--- config.mk ---
export PLATFORM = asap7
export DESIGN_NAME = writeback_arbiter_l4
export DESIGN_NICKNAME = d
export VERILOG_FILES = /design/src/rtl/writeback_arbiter_l4.sv
export SDC_FILE = /design/constraint.sdc
export NUM_CORES = 1
export LEC_CHECK = 0
export BUFFER_PORTS_ARGS = -buffer_cell BUFx2_ASAP7_75t_R
export CORE_AREA = 1 1 13.5 14.9
export CORNER = BC
export CTS_CLUSTER_SIZE = 25
export DETAILED_ROUTE_END_ITERATION = 12
export DIE_AREA = 0 0 14.5 15.9
export GPL_ROUTABILITY_DRIVEN = 1
export HOLD_SLACK_MARGIN = 3.0
export PLACE_DENSITY_LB_ADDON = 0.15
export SETUP_SLACK_MARGIN = 2.0
export SYNTH_ARGS = -nofsm -noshare
export SYNTH_HDL_FRONTEND = slang
export SYNTH_SLANG_ARGS = --single-unit
--- constraint.sdc ---
# times in ps, capacitances in fF
create_clock -name clk -period 180 [get_ports clk]
set_input_delay 9 -clock clk [delete_from_list [all_inputs] [get_ports clk]]
set_output_delay 9 -clock clk [all_outputs]
set_load 10 [all_outputs]
--- src/rtl/writeback_arbiter_l4.sv ---
// writeback_arbiter_l4: arbitrates p_num_units execute-unit results onto one RF write port + commit report.
// Latency: 1 cycle from x_val&x_rdy transfer to commit_val/rf_* outputs.
// Backpressure: never stalls; one grant per cycle, losers wait with x_val high and a stable payload.
//
// Ports:
//   clk, rst                     clock; synchronous active-high reset
//   x_val/x_rdy                  per-unit valid in, one-hot grant out (combinational)
//   x_pc/x_seq_num/x_waddr/
//   x_wdata/x_wen                per-unit result payload
//   rf_wen/rf_waddr/rf_wdata     register-file write port (x0 writes suppressed)
//   commit_val/commit_pc/
//   commit_seq_num               retired-instruction report
//
// Build option: define WB_RR_ARB_EN for round-robin arbitration starting at the
// pointer index; otherwise the lowest valid index wins (fixed priority).
module writeback_arbiter_l4 #(
  parameter int p_num_units    = 4,
  parameter int p_seq_num_bits = 5
) (
  input  logic                                         clk,
  input  logic                                         rst,
  input  logic [p_num_units-1:0]                       x_val,
  output logic [p_num_units-1:0]                       x_rdy,
  input  logic [p_num_units-1:0][31:0]                 x_pc,
  input  logic [p_num_units-1:0][p_seq_num_bits-1:0]   x_seq_num,
  input  logic [p_num_units-1:0][4:0]                  x_waddr,
  input  logic [p_num_units-1:0][31:0]                 x_wdata,
  input  logic [p_num_units-1:0]                       x_wen,
  output logic                                         rf_wen,
  output logic [4:0]                                   rf_waddr,
  output logic [31:0]                                  rf_wdata,
  output logic                                         commit_val,
  output logic [31:0]                                  commit_pc,
  output logic [p_seq_num_bits-1:0]                    commit_seq_num
);

  // Captured result of the winning unit.
  typedef struct packed {
    logic                      val;
    logic [31:0]               pc;
    logic [p_seq_num_bits-1:0] seq;
    logic [4:0]                waddr;
    logic [31:0]               wdata;
    logic                      wen;
  } wb_t;

  wb_t                    out_d, out_q;
  logic [p_num_units-1:0] grant;
  logic                   found;

`ifdef WB_RR_ARB_EN
  localparam int PTR_W = (p_num_units > 1) ? $clog2(p_num_units) : 1;
  logic [PTR_W-1:0] ptr_d, ptr_q;

  // Round robin: scan indices >= pointer first, then wrap to indices below it.
  always_comb begin
    grant = '0;
    found = 1'b0;
    for (int i = 0; i < p_num_units; i++) begin
      if (!found && x_val[i] && (i >= int'(ptr_q))) begin
        grant[i] = 1'b1;
        found    = 1'b1;
      end
    end
    for (int i = 0; i < p_num_units; i++) begin
      if (!found && x_val[i] && (i < int'(ptr_q))) begin
        grant[i] = 1'b1;
        found    = 1'b1;
      end
    end
    if (rst) begin
      grant = '0;
    end
  end

  // Pointer moves only on a transfer, to the slot after the winner.
  always_comb begin
    ptr_d = ptr_q;
    for (int i = 0; i < p_num_units; i++) begin
      if (grant[i]) begin
        ptr_d = (i == p_num_units - 1) ? '0 : PTR_W'(i + 1);
      end
    end
  end

  always_ff @(posedge clk) begin
    if (rst) begin
      ptr_q <= '0;
    end else begin
      ptr_q <= ptr_d;
    end
  end
`else
  // Fixed priority: lowest valid index wins.
  always_comb begin
    grant = '0;
    found = 1'b0;
    for (int i = 0; i < p_num_units; i++) begin
      if (!found && x_val[i]) begin
        grant[i] = 1'b1;
        found    = 1'b1;
      end
    end
    if (rst) begin
      grant = '0;
    end
  end
`endif

  assign x_rdy = grant;

  // Payload fields hold when nothing transfers so rf_waddr/rf_wdata stay put.
  always_comb begin
    out_d     = out_q;
    out_d.val = 1'b0;
    for (int i = 0; i < p_num_units; i++) begin
      if (grant[i]) begin
        out_d.val   = 1'b1;
        out_d.pc    = x_pc[i];
        out_d.seq   = x_seq_num[i];
        out_d.waddr = x_waddr[i];
        out_d.wdata = x_wdata[i];
        out_d.wen   = x_wen[i];
      end
    end
  end

  always_ff @(posedge clk) begin
    if (rst) begin
      out_q.val <= 1'b0;
    end else begin
      out_q <= out_d;
    end
  end

  // Gating with rst keeps commit/write quiet during the whole reset cycle,
  // not just after the first reset edge.
  assign commit_val     = out_q.val & ~rst;
  assign commit_pc      = out_q.pc;
  assign commit_seq_num = out_q.seq;
  assign rf_waddr       = out_q.waddr;
  assign rf_wdata       = out_q.wdata;
  assign rf_wen         = commit_val & out_q.wen & (out_q.waddr != 5'd0);

endmodule

# ---- Word-level counts from Yosys, hierarchy flattened
# Index checks and enable logic that the tools add are counted.
dict set report word_totals {
  register_bits 76
  latchBits 0
  ram_bits 0
  romBits 0
  inputBits 306
  wordCells 30
  n_memories 0
}
dict set report op_classes {
  add_sub_neg 0
  mul 0
  div_mod_pow 0
  magnitude_cmp 0
  eq_ne 0
  n_shift 0
  mux 11
  bitwise_logic 4
  n_reduce_logical 9
}
# cell count
set op_table {}
lappend op_table {{76-bit two-way mux} 4}
lappend op_table {{1-bit two-way mux} 6}
lappend op_table {{5-bit nonzero test} 1}
lappend op_table {{4-bit two-way mux} 1}
lappend op_table {{4-bit nonzero test} 1}
lappend op_table {{1-bit AND} 3}
lappend op_table {{1-bit logical AND} 3}
lappend op_table {{1-bit logical NOT} 3}
lappend op_table {{2-bit AND reduction} 1}
lappend op_table {{1-bit inverter} 1}

# ---- Depth between registers and ports, before layout
# Gate-level depths: netlist (run 1).
dict set report logic_depth {
  depth_word 15
  ltp_mapped 6
  mapped_depth_nobuf 4
}

# ---- Worst setup path before layout (run 1)
# OpenSTA, ideal clock, no wires.
dict set report synth_path {
  path_type {input-to-reg}
  startpoint {input port rst}
  endpoint {register out_q (netlist bit rf_waddr[3])}
  setup_ps 15.0
  t_arrival_ps 129.1
  required_time_ps 165.0
  slack_ps 35.9
  path_stages 6
  path_buffers 2
  path_cell_list {INVx1 > AND4x1 > BUFx4f > BUFx3 > AO21x1 > OA22x2}
}
dict set report synth_between {
  elab_cells_between_ends 7
  cone_classes {mux: 4; bitwise: 1; reduce/logical: 2}
}
# element line_no
set synth_lines {}
lappend synth_lines {{from (decl)} 21} ;# input logic rst,
lappend synth_lines {{4-bit two-way mux *} 104} ;# if (rst) begin
lappend synth_lines {{named net x_rdy[2]} 23} ;# output logic [p_num_units-1:0] x_rdy,
lappend synth_lines {{4-bit nonzero test (no source line) / 76-bit two-way mux (equally long branches)} n/a}
lappend synth_lines {{2-bit AND reduction (no source line) / 76-bit two-way mux (equally long branches)} n/a}
lappend synth_lines {{to (signal assigned)} 132} ;# out_q <= out_d;
lappend synth_lines {{to (decl)} 47} ;# wb_t out_d, out_q;
# Mark *: on every way through the listed nets, which the timed path passes. The rest lies on a longest branch.
# A chain may end at the register's enable or synchronous reset.

# ---- Worst setup path after layout (run 1)
dict set report layout_path {
  startpoint {register out_q (netlist bit rf_waddr[4])}
  endpoint {output port rf_wen}
}
dict set report layout_between {
  elab_chain_cells 2
}
# element line_no
set layout_lines {}
lappend layout_lines {{5-bit nonzero test} 143} ;# assign rf_wen = commit_val & out_q.wen & (out_q.waddr != 5'd0);
lappend layout_lines {{1-bit AND} 143}
lappend layout_lines {{to (decl)} 29} ;# output logic rf_wen,
# No other way between the ends.

==> results.sh, run 1 <==
export IMPL_status="finished, final reports clean"
export IMPL_cp_start_kind="flop"
export IMPL_initialDrtViolationCount=265
export IMPL_drc=0
export IMPL_relSlewSlack_pct=61.4
export IMPL_peakVddDrop_uv=5360
export IMPL_yosys_most_used_dff="DFFHQNx1"
export IMPL_syn_to_final_growth_pct=58.5
export IMPL_syn_nets=931
export IMPL_synth_area_um2=75.3
export IMPL_post_dp_hpwl_um=1970
export IMPL_power_frac_comb_pct=48.6
export IMPL_period_needed_ps=170
export IMPL_synth_seq_area_share_pct=29.4
export IMPL_crit_path_end_kind="primary output"
export IMPL_diodes=0
export IMPL_clk_pin_slew_ps=19
export IMPL_p_seq_share_pct=33.2
export IMPL_cellLeakagePower_uw=0.0663
export IMPL_coreArea_um2=172
export IMPL_fillers=877
export IMPL_vias_per_cell=6.80
export IMPL_p_sw_share_pct=37.1
export IMPL_synthArstFlopShare_pct=0
export IMPL_track_usage_pct=14.1
export IMPL_maxCapViolations=0
export IMPL_start_util_pct=43.8
export IMPL_pwr_share_clk_pct=18.2
export IMPL_grt_ovfl_total=0
export IMPL_grt_pass1_wl_um=4120
export IMPL_crit_chain="AND5x1 -> OR4x1 -> INVx1 -> BUFx6f"
export IMPL_crit_slowest_cell="DFFHQNx1"
export IMPL_synth_largest_area_cell="DFFHQNx1"
export IMPL_path_buf_inv=2
export IMPL_hold_path_class="input pin to flop"
export IMPL_die_w_um=14.5
export IMPL_crit_path_max_fanout=2
export IMPL_critPathKind="flop to primary output"
export IMPL_layout_common_cells="648 x BUFx2, 78 x INVx1, 76 x DFFHQNx1"
export IMPL_ys_types=21
export IMPL_layout_drive_gt1_share_pct=73.6
export IMPL_clockRootBuffer="BUFx4"
export IMPL_fin_crit_sh_pct=94.5
export IMPL_hold_violations=0
export IMPL_tritoncts="built"
export IMPL_cp_arrival_ps=161
export IMPL_multi_input_area_um2=39.6
export IMPL_setup_viol=0
export IMPL_ys_ff_latch=76
export IMPL_tns_ps=0
export IMPL_h_tree_depth=3
export IMPL_grt_max_degree=66
export IMPL_rows=51
export IMPL_avgSynthCellArea_um2=0.120
export IMPL_yosysTopAreaCellShare_pct=29.4
export IMPL_max_freq_mhz=5880
export IMPL_regArea_um2=22.2
export IMPL_antenna_left=0
export IMPL_yosys_warnings=1
export IMPL_p_switching_uw=854
export IMPL_power_uw=2300
export IMPL_slowest_delay_ps=43
export IMPL_worst_pin_slew_ps=123
export IMPL_cts_buffers=9
export IMPL_wl_um=2830
export IMPL_dr_pass1_iters=4
export IMPL_chipHeight_um=15.9
export IMPL_final_max_slew_viol_count=0
export IMPL_synth_area_top_cells="DFFHQNx1 29%, AO221x1 15%, OA22x2 14%"
export IMPL_cp_top_family="flip-flops"
export IMPL_p_int_uw=1450
export IMPL_powerDensity_mw_per_mm2=19300
export IMPL_cp_required_ps=171
export IMPL_portBuffers=385
export IMPL_via_count=8710
export IMPL_place_congestion=0.579
export IMPL_clock_latency_ps=47
export IMPL_die_area_um2=231
export IMPL_ios=386
export IMPL_cts_buffer_depth=2
export IMPL_fin_skew_ps=0
export IMPL_nets=1479
export IMPL_rsz0062_at_grt="yes"
export IMPL_grt_pass1_vias=8501
export IMPL_layout_commonest_cell="BUFx2"
export IMPL_numClockSinks=76
export IMPL_wl_per_cell_um=2.21
export IMPL_synthCells=625
## state kept, by name, summed over array words and instances, names as in the netlist
register	count
commit_pc	32
commit_seq_num	5
out_q	2
rf_waddr	5
rf_wdata	32
## worst paths after layout
path          startpoint  slack, ps             to  depth (start not counted)
max          rf_waddr[4]         10         rf_wen                          4
min             x_pc[46]          5  commit_pc[14]                          4
max reg2reg  rf_waddr[4]         88    rf_waddr[4]                          3
min reg2reg     out_q[0]         58       out_q[0]                          3
## cell type report
class	count	area share [%]
clock buffers	13	1.16
clock inverters	3	0.183
inverters	80	2.96
multi-input cells	337	33.2
flip-flops and latches	76	18.6
well taps	102	2.49
repair buffers	669	41.5
## through the flow
step | utilization [%] | area [µm²] | instances | worst slack (ps) | hold WS [ps]
3_3_place_gp | 57.3 | 98.4 | 1000 | 23.6 | 39.7
4_1_cts | 66.9 | 115 | 1220 | 2.45 | -10.4
6_report | 69.5 | 119 | 1280 | 9.87 | 5.19
2_1_floorplan | - | 75.3 | 625 | 35.9 | 27.4
5_1_grt | 69.5 | 119 | 1280 | 0.697 | 2.98
3_5_place_dp | 57.3 | 98.4 | 1000 | 23.3 | 40.0
## tightest hold or removal path: stages
cell     delay, ps
BUFx2           10
AO221x1         17
OA22x2          17
BUFx2           13
## what timing repair did
item / 4_1_cts / 5_1_grt
resized for setup: 3 / 0
pin swaps: 0 / 2
hold endpoints to repair: 75 / 41
setup buffers: 0 / 0
hold buffers: 204 / 60
setup endpoints to repair: 1 / 1
## power groups by stage
stage	Sequential, µW	Combinational, µW	Clock [µW]
after floorplan	784	735	0
after detailed placement	787	930	0
final	765	1120	419
after global placement	786	923	0
after CTS	766	1070	420
after global routing	768	1150	437
## cells in the mapped netlist (2+ instances only)
master,n
AND2x2,32
AND3x1,2
AO21x1,71
AO221x1,75
AO32x1,4
BUFx2,123
BUFx3,2
BUFx4f,6
DFFHQNx1,76
INVx1,78
INVx2,2
OA21x2,72
OA22x2,74
## logic make-up (layout without fill, tap and decap cells)
family	after synthesis	count (layout)	share of synthesized area (%)
compound gates	297	297	47.6
buf+inv	212	765	18.0
flops	76	76	29.4
simple gates	40	40	5.00
## layer usage
layer  wire (µm)  GRT usage [%]  vias up
M6             0              0        0
M5           241           6.47        2
M7             0              0        -
M2           833           27.9     4256
M1             -              -     3301
M3          1290           28.2      916
M4           469           6.46      235
Power figures use the tool's default switching activity.
==> inputs of run 2 (changes only) <==
--- a/config.mk
+++ b/config.mk
@@ -6,11 +6,12 @@
 export NUM_CORES = 1
 export LEC_CHECK = 0
 export BUFFER_PORTS_ARGS = -buffer_cell BUFx2_ASAP7_75t_R
-export CORE_AREA = 1 1 13.5 14.9
+export CORE_AREA = 1 1 13.3 14.8
 export CORNER = BC
+export CTS_BUF_LIST = BUFx8_ASAP7_75t_R
 export CTS_CLUSTER_SIZE = 25
 export DETAILED_ROUTE_END_ITERATION = 12
-export DIE_AREA = 0 0 14.5 15.9
+export DIE_AREA = 0 0 14.3 15.8
 export GPL_ROUTABILITY_DRIVEN = 1
 export HOLD_SLACK_MARGIN = 3.0
 export PLACE_DENSITY_LB_ADDON = 0.15
==> results.sh, run 2 (synthesis gave the netlist of run 1 again) <==
export IMPL_cts_buffer_depth=2
export IMPL_p_sw_share_pct=35.6
export IMPL_layout_drive_gt1_share_pct=70.5
export IMPL_antenna_left=0
export IMPL_cp_arrival_ps=159
export IMPL_postCtsSetupBuffers=0
export IMPL_fin_crit_sh_pct=93.4
export IMPL_power_frac_comb_pct=46.0
export IMPL_grt_pass1_wl_um=4070
export IMPL_worst_pin_slew_ps=94.1
export IMPL_initialDrtViolationCount=273
export IMPL_grt_pass1_vias=8281
export IMPL_cp_start_kind="flop"
export IMPL_relSlewSlack_pct=70.6
export IMPL_numClockSinks=76
export IMPL_final_util_pct=67.4
export IMPL_tritoncts="built"
export IMPL_die_area_um2=226
export IMPL_cts_resized=0
export IMPL_cellLeakagePower_uw=0.0620
export IMPL_clockRootBuffer="BUFx8"
export IMPL_pwr_share_clk_pct=20.5
export IMPL_status="finished, final reports clean"
export IMPL_final_max_slew_viol_count=0
export IMPL_layout_commonest_cell="BUFx2"
export IMPL_grt_max_degree=58
export IMPL_wl_um=2710
export IMPL_period_needed_ps=168
export IMPL_track_usage_pct=14.2
export IMPL_die_w_um=14.3
export IMPL_clk_pin_slew_ps=11
export IMPL_tns_ps=0
export IMPL_grt_ovfl_total=0
export IMPL_nets=1367
export IMPL_p_seq_share_pct=33.5
export IMPL_clock_latency_ps=40
export IMPL_dr_pass1_iters=4
export IMPL_hold_path_class="input pin to flop"
export IMPL_max_freq_mhz=5950
export IMPL_m3_usage_pct=25.9
export IMPL_maxCapViolations=0
export IMPL_syn_to_final_growth_pct=48.2
export IMPL_rsz0062_at_grt="no"
export IMPL_setup_viol=0
export IMPL_diodes=0
export IMPL_layout_common_cells="537 x BUFx2, 80 x INVx1, 76 x DFFHQNx1"
export IMPL_vias_per_cell=7.11
export IMPL_hold_violations=0
export IMPL_top_usage_layer="M2"
export IMPL_crit_path_end_kind="primary output"
export IMPL_powerDensity_mw_per_mm2=20600
export IMPL_rows=50
export IMPL_h_tree_depth=3
export IMPL_coreArea_um2=165
export IMPL_fin_skew_ps=0
export IMPL_cp_required_ps=171
export IMPL_peakVddDrop_uv=5550
export IMPL_ios=386
export IMPL_place_congestion=0.578
export IMPL_m2_usage_pct=28.4
export IMPL_post_dp_hpwl_um=2030
export IMPL_chipHeight_um=15.8
export IMPL_grt_util_m4_pct=6.92
export IMPL_drc=0
export IMPL_crit_path_max_fanout=2
export IMPL_start_util_pct=45.5
export IMPL_wl_per_cell_um=2.34
export IMPL_cts_hold_buf=149
export IMPL_critPathKind="flop to primary output"
export IMPL_portBuffers=385
export IMPL_p_switching_uw=819
export IMPL_via_count=8267
export IMPL_cts_buffers=9
export IMPL_p_int_uw=1480
==> run 2: cell count changes in the layout (fill, tap and decap cells not counted), sizes merged <==
cell	previous run	this run
BUF	682	567
INV	83	82
==> run 2: final cells by class <==
type / count / area, µm²
Tap cell: 100 / 2.92
Sequential cell: 76 / 22.2
Timing Repair Buffer: 557 / 41.5
Clock inverter: 2 / 0.0875
Inverter: 80 / 3.53
Multi-Input combinational cell: 337 / 39.6
Fill cell: 907 / 53.9
Clock buffer: 10 / 1.75
==> run 2: worst paths after layout <==
kind | start | endpoint | slack, ps | depth (start not counted)
max | rf_waddr[4] | rf_wen | 12 | 4
min | x_wdata[31] | rf_wdata[31] | 6 | 3
max reg2reg | out_q[0] | out_q[0] | 92 | 3
min reg2reg | rf_wdata[11] | rf_wdata[11] | 47 | 2
==> run 2: per-stage QoR <==
stage / hold WS (ps) / power, µW / setup WS [ps] / instances / area, µm²
4_1_cts: 3.34 / 2300 / 7.35 / 1159 / 111
3_5_place_dp: 39.6 / 1720 / 27.3 / 998 / 98.7
2_1_floorplan: 27.4 / 1520 / 35.9 / 625 / 75.3
6_report: 5.82 / 2300 / 12.0 / 1162 / 112
3_3_place_gp: 39.4 / 1710 / 28.0 / 998 / 98.7
5_1_grt: 3.56 / 2360 / 3.47 / 1162 / 112
==> run 2: per-layer routing <==
layer	share of wire, %	wire length [µm]	vias to the layer above
M4	16	424	232
M3	42	1140	860
M2	32	858	4103
M6	0	0	0
M7	0	0	-
M5	11	292	0
M1	-	-	3072
==> run 2: critical path, cell delays in order (launching register included) <==
cell and delay [ps]:
DFFHQNx1 41, AND5x1 19, OR4x1 26, INVx1 7, BUFx2 26
==> run 2: power by group through the flow <==
| stage | Sequential, µW | Clock, µW | Combinational [µW] |
|---|---|---|---|
| floorplan | 784 | 0 | 735 |
| global placement | 786 | 0 | 924 |
| detailed placement | 787 | 0 | 932 |
| finish | 770 | 472 | 1060 |
| CTS | 770 | 474 | 1050 |
| global route | 773 | 494 | 1090 |
==> inputs of run 3 (changes only) <==
--- a/config.mk
+++ b/config.mk
@@ -5,15 +5,16 @@
 export SDC_FILE = /design/constraint.sdc
 export NUM_CORES = 1
 export LEC_CHECK = 0
-export BUFFER_PORTS_ARGS = -buffer_cell BUFx2_ASAP7_75t_R
-export CORE_AREA = 1 1 13.3 14.8
+export CORE_AREA = 1 1 11.9 13.2
 export CORNER = BC
 export CTS_BUF_LIST = BUFx8_ASAP7_75t_R
 export CTS_CLUSTER_SIZE = 25
 export DETAILED_ROUTE_END_ITERATION = 12
-export DIE_AREA = 0 0 14.3 15.8
+export DIE_AREA = 0 0 12.9 14.2
+export DONT_BUFFER_PORTS = 1
 export GPL_ROUTABILITY_DRIVEN = 1
 export HOLD_SLACK_MARGIN = 3.0
+export MAX_ROUTING_LAYER = M5
 export PLACE_DENSITY_LB_ADDON = 0.15
 export SETUP_SLACK_MARGIN = 2.0
 export SYNTH_ARGS = -nofsm -noshare
==> results.sh, run 3 (synthesis gave the netlist of run 1 again) <==
export IMPL_rows=44
export IMPL_status="finished with violations"
export IMPL_antenna_left=0
export IMPL_drc=0
export IMPL_clock_latency_ps=41
export IMPL_syn_to_final_growth_pct=28.1
export IMPL_grt_max_degree=79
export IMPL_vias_per_cell=7.91
export IMPL_wl_per_cell_um=2.66
export IMPL_p_switching_uw=784
export IMPL_power_frac_comb_pct=42.7
export IMPL_crit_path_max_fanout=78
export IMPL_max_freq_mhz=5090
export IMPL_start_util_pct=58.4
export IMPL_tritoncts="built"
export IMPL_setup_ws_ps=-16.6
export IMPL_fin_cells=944
export IMPL_grt_pass1_vias=6409
export IMPL_setup_viol=25
export IMPL_layout_commonest_cell="BUFx2"
export IMPL_regToRegSetupSlack_ps=59
export IMPL_p_seq_share_pct=34.5
export IMPL_dr_pass1_iters=6
export IMPL_period_needed_ps=197
export IMPL_coreArea_um2=129
export IMPL_via_count=7470
export IMPL_hold_path_class="input pin to flop"
export IMPL_die_area_um2=183
export IMPL_peakVddDrop_uv=12000
export IMPL_cellLeakagePower_uw=0.0535
export IMPL_initialDrtViolationCount=234
export IMPL_numClockSinks=76
export IMPL_worst_pin_slew_ps=224
export IMPL_powerDensity_mw_per_mm2=23100
export IMPL_diodes=0
export IMPL_final_max_slew_viol_count=0
export IMPL_multi_input_area_um2=39.6
export IMPL_clk_pin_slew_ps=11
export IMPL_dpl_cell_count=638
export IMPL_fin_crit_sh_pct=109
export IMPL_cp_start_kind="input pin"
export IMPL_post_dp_hpwl_um=1580
export IMPL_crit_path_end_kind="flop"
export IMPL_cp_arrival_ps=233
export IMPL_cp_required_ps=216
export IMPL_relSlewSlack_pct=30.0
export IMPL_track_usage_pct=18.3
export IMPL_fin_skew_ps=0
export IMPL_cts_buffers=9
export IMPL_p_sw_share_pct=35.1
export IMPL_regArea_um2=22.2
export IMPL_wl_um=2510
export IMPL_pwr_share_clk_pct=22.8
export IMPL_cts_buffer_depth=2
export IMPL_violations="negative setup slack"
export IMPL_final_util_pct=74.8
export IMPL_place_congestion=0.661
export IMPL_layout_common_cells="291 x BUFx2, 80 x INVx1, 76 x DFFHQNx1"
export IMPL_fillers=553
export IMPL_die_w_um=12.9
export IMPL_chipHeight_um=14.2
export IMPL_grt_ovfl_total=0
export IMPL_clockRootBuffer="BUFx8"
export IMPL_grt_pass1_wl_um=3240
export IMPL_h_tree_depth=3
export IMPL_cts_resized=0
export IMPL_maxCapViolations=0
export IMPL_rsz0062_at_grt="no"
export IMPL_critPathKind="input pin to flop"
export IMPL_portBuffers=0
export IMPL_nets=1158
export IMPL_layout_drive_gt1_share_pct=63.4
export IMPL_hold_violations=0
export IMPL_ios=386
export IMPL_p_int_uw=1450
==> run 3: changes by cell type in the layout (fill, tap and decap cells not counted), sizes merged <==
| cell | change |
|---|---|
| BUF | -208 |
| INV | +2 |
==> run 3: cell type report <==
cell class,instances,share of cell area [%]
multi-input combinational,337,41.1
inverter,80,3.66
timing repair buffer,348,27.4
clock inverter,4,0.212
tap,88,2.66
sequential,76,23.0
clock buffer,11,2.00
==> run 3: final timing paths <==
kind	to	startpoint	cells after the start
worst max-delay path	commit_pc[13]	x_val[0]	7
worst min-delay path	rf_wdata[27]	x_wdata[59]	3
worst max register to register	commit_pc[10]	commit_pc[10]	3
worst min register to register	out_q[0]	out_q[0]	3
==> run 3: worst max-delay path, stage by stage <==
cell and delay (ps):
NOR3x2 14, BUFx6f 19, OA21x2 40, AO221x1 23, BUFx2 15, OA22x2 18
BUFx2 13
==> run 3: routing by layer <==
| metal | routed length, µm | vias to the layer above | global-route usage, % |
|---|---|---|---|
| M5 | 265 | 0 | 8.40 |
| M1 | - | 2657 | - |
| M7 | 0 | - | - |
| M3 | 1090 | 1001 | 25.6 |
| M2 | 669 | 3545 | 28.0 |
| M4 | 483 | 267 | 7.68 |
| M6 | 0 | 0 | - |
==> run 3: metrics by stage <==
stage / cell area (µm²) / power [µW] / setup TNS, ps / setup WS (ps) / hold slack [ps]
3_3_place_gp: 73.1 / 1520 / 0 / 29.6 / 27.7
2_1_floorplan: 75.3 / 1520 / 0 / 35.9 / 27.4
5_1_grt: 96.4 / 2270 / 0 / 5.05 / 0.571
3_5_place_dp: 73.1 / 1520 / 0 / 28.5 / 27.9
4_1_cts: 84.8 / 2110 / 0 / 6.69 / -14.5
6_report: 96.4 / 2230 / -192 / -16.6 / 2.22
==> run 3: power by group through the flow <==
stage | combinational (µW) | clock, µW | sequential (µW)
final | 952 | 508 | 770
after global routing | 972 | 528 | 773
after CTS | 828 | 509 | 769
after detailed placement | 733 | 0 | 786
after global placement | 729 | 0 | 786
after floorplan | 735 | 0 | 784
==> run 3: repair_timing <==
action | in CTS | in global routing
hold buffers | 132 | 159
setup buffers | 0 | 0
hold endpoints to repair | 75 | 68
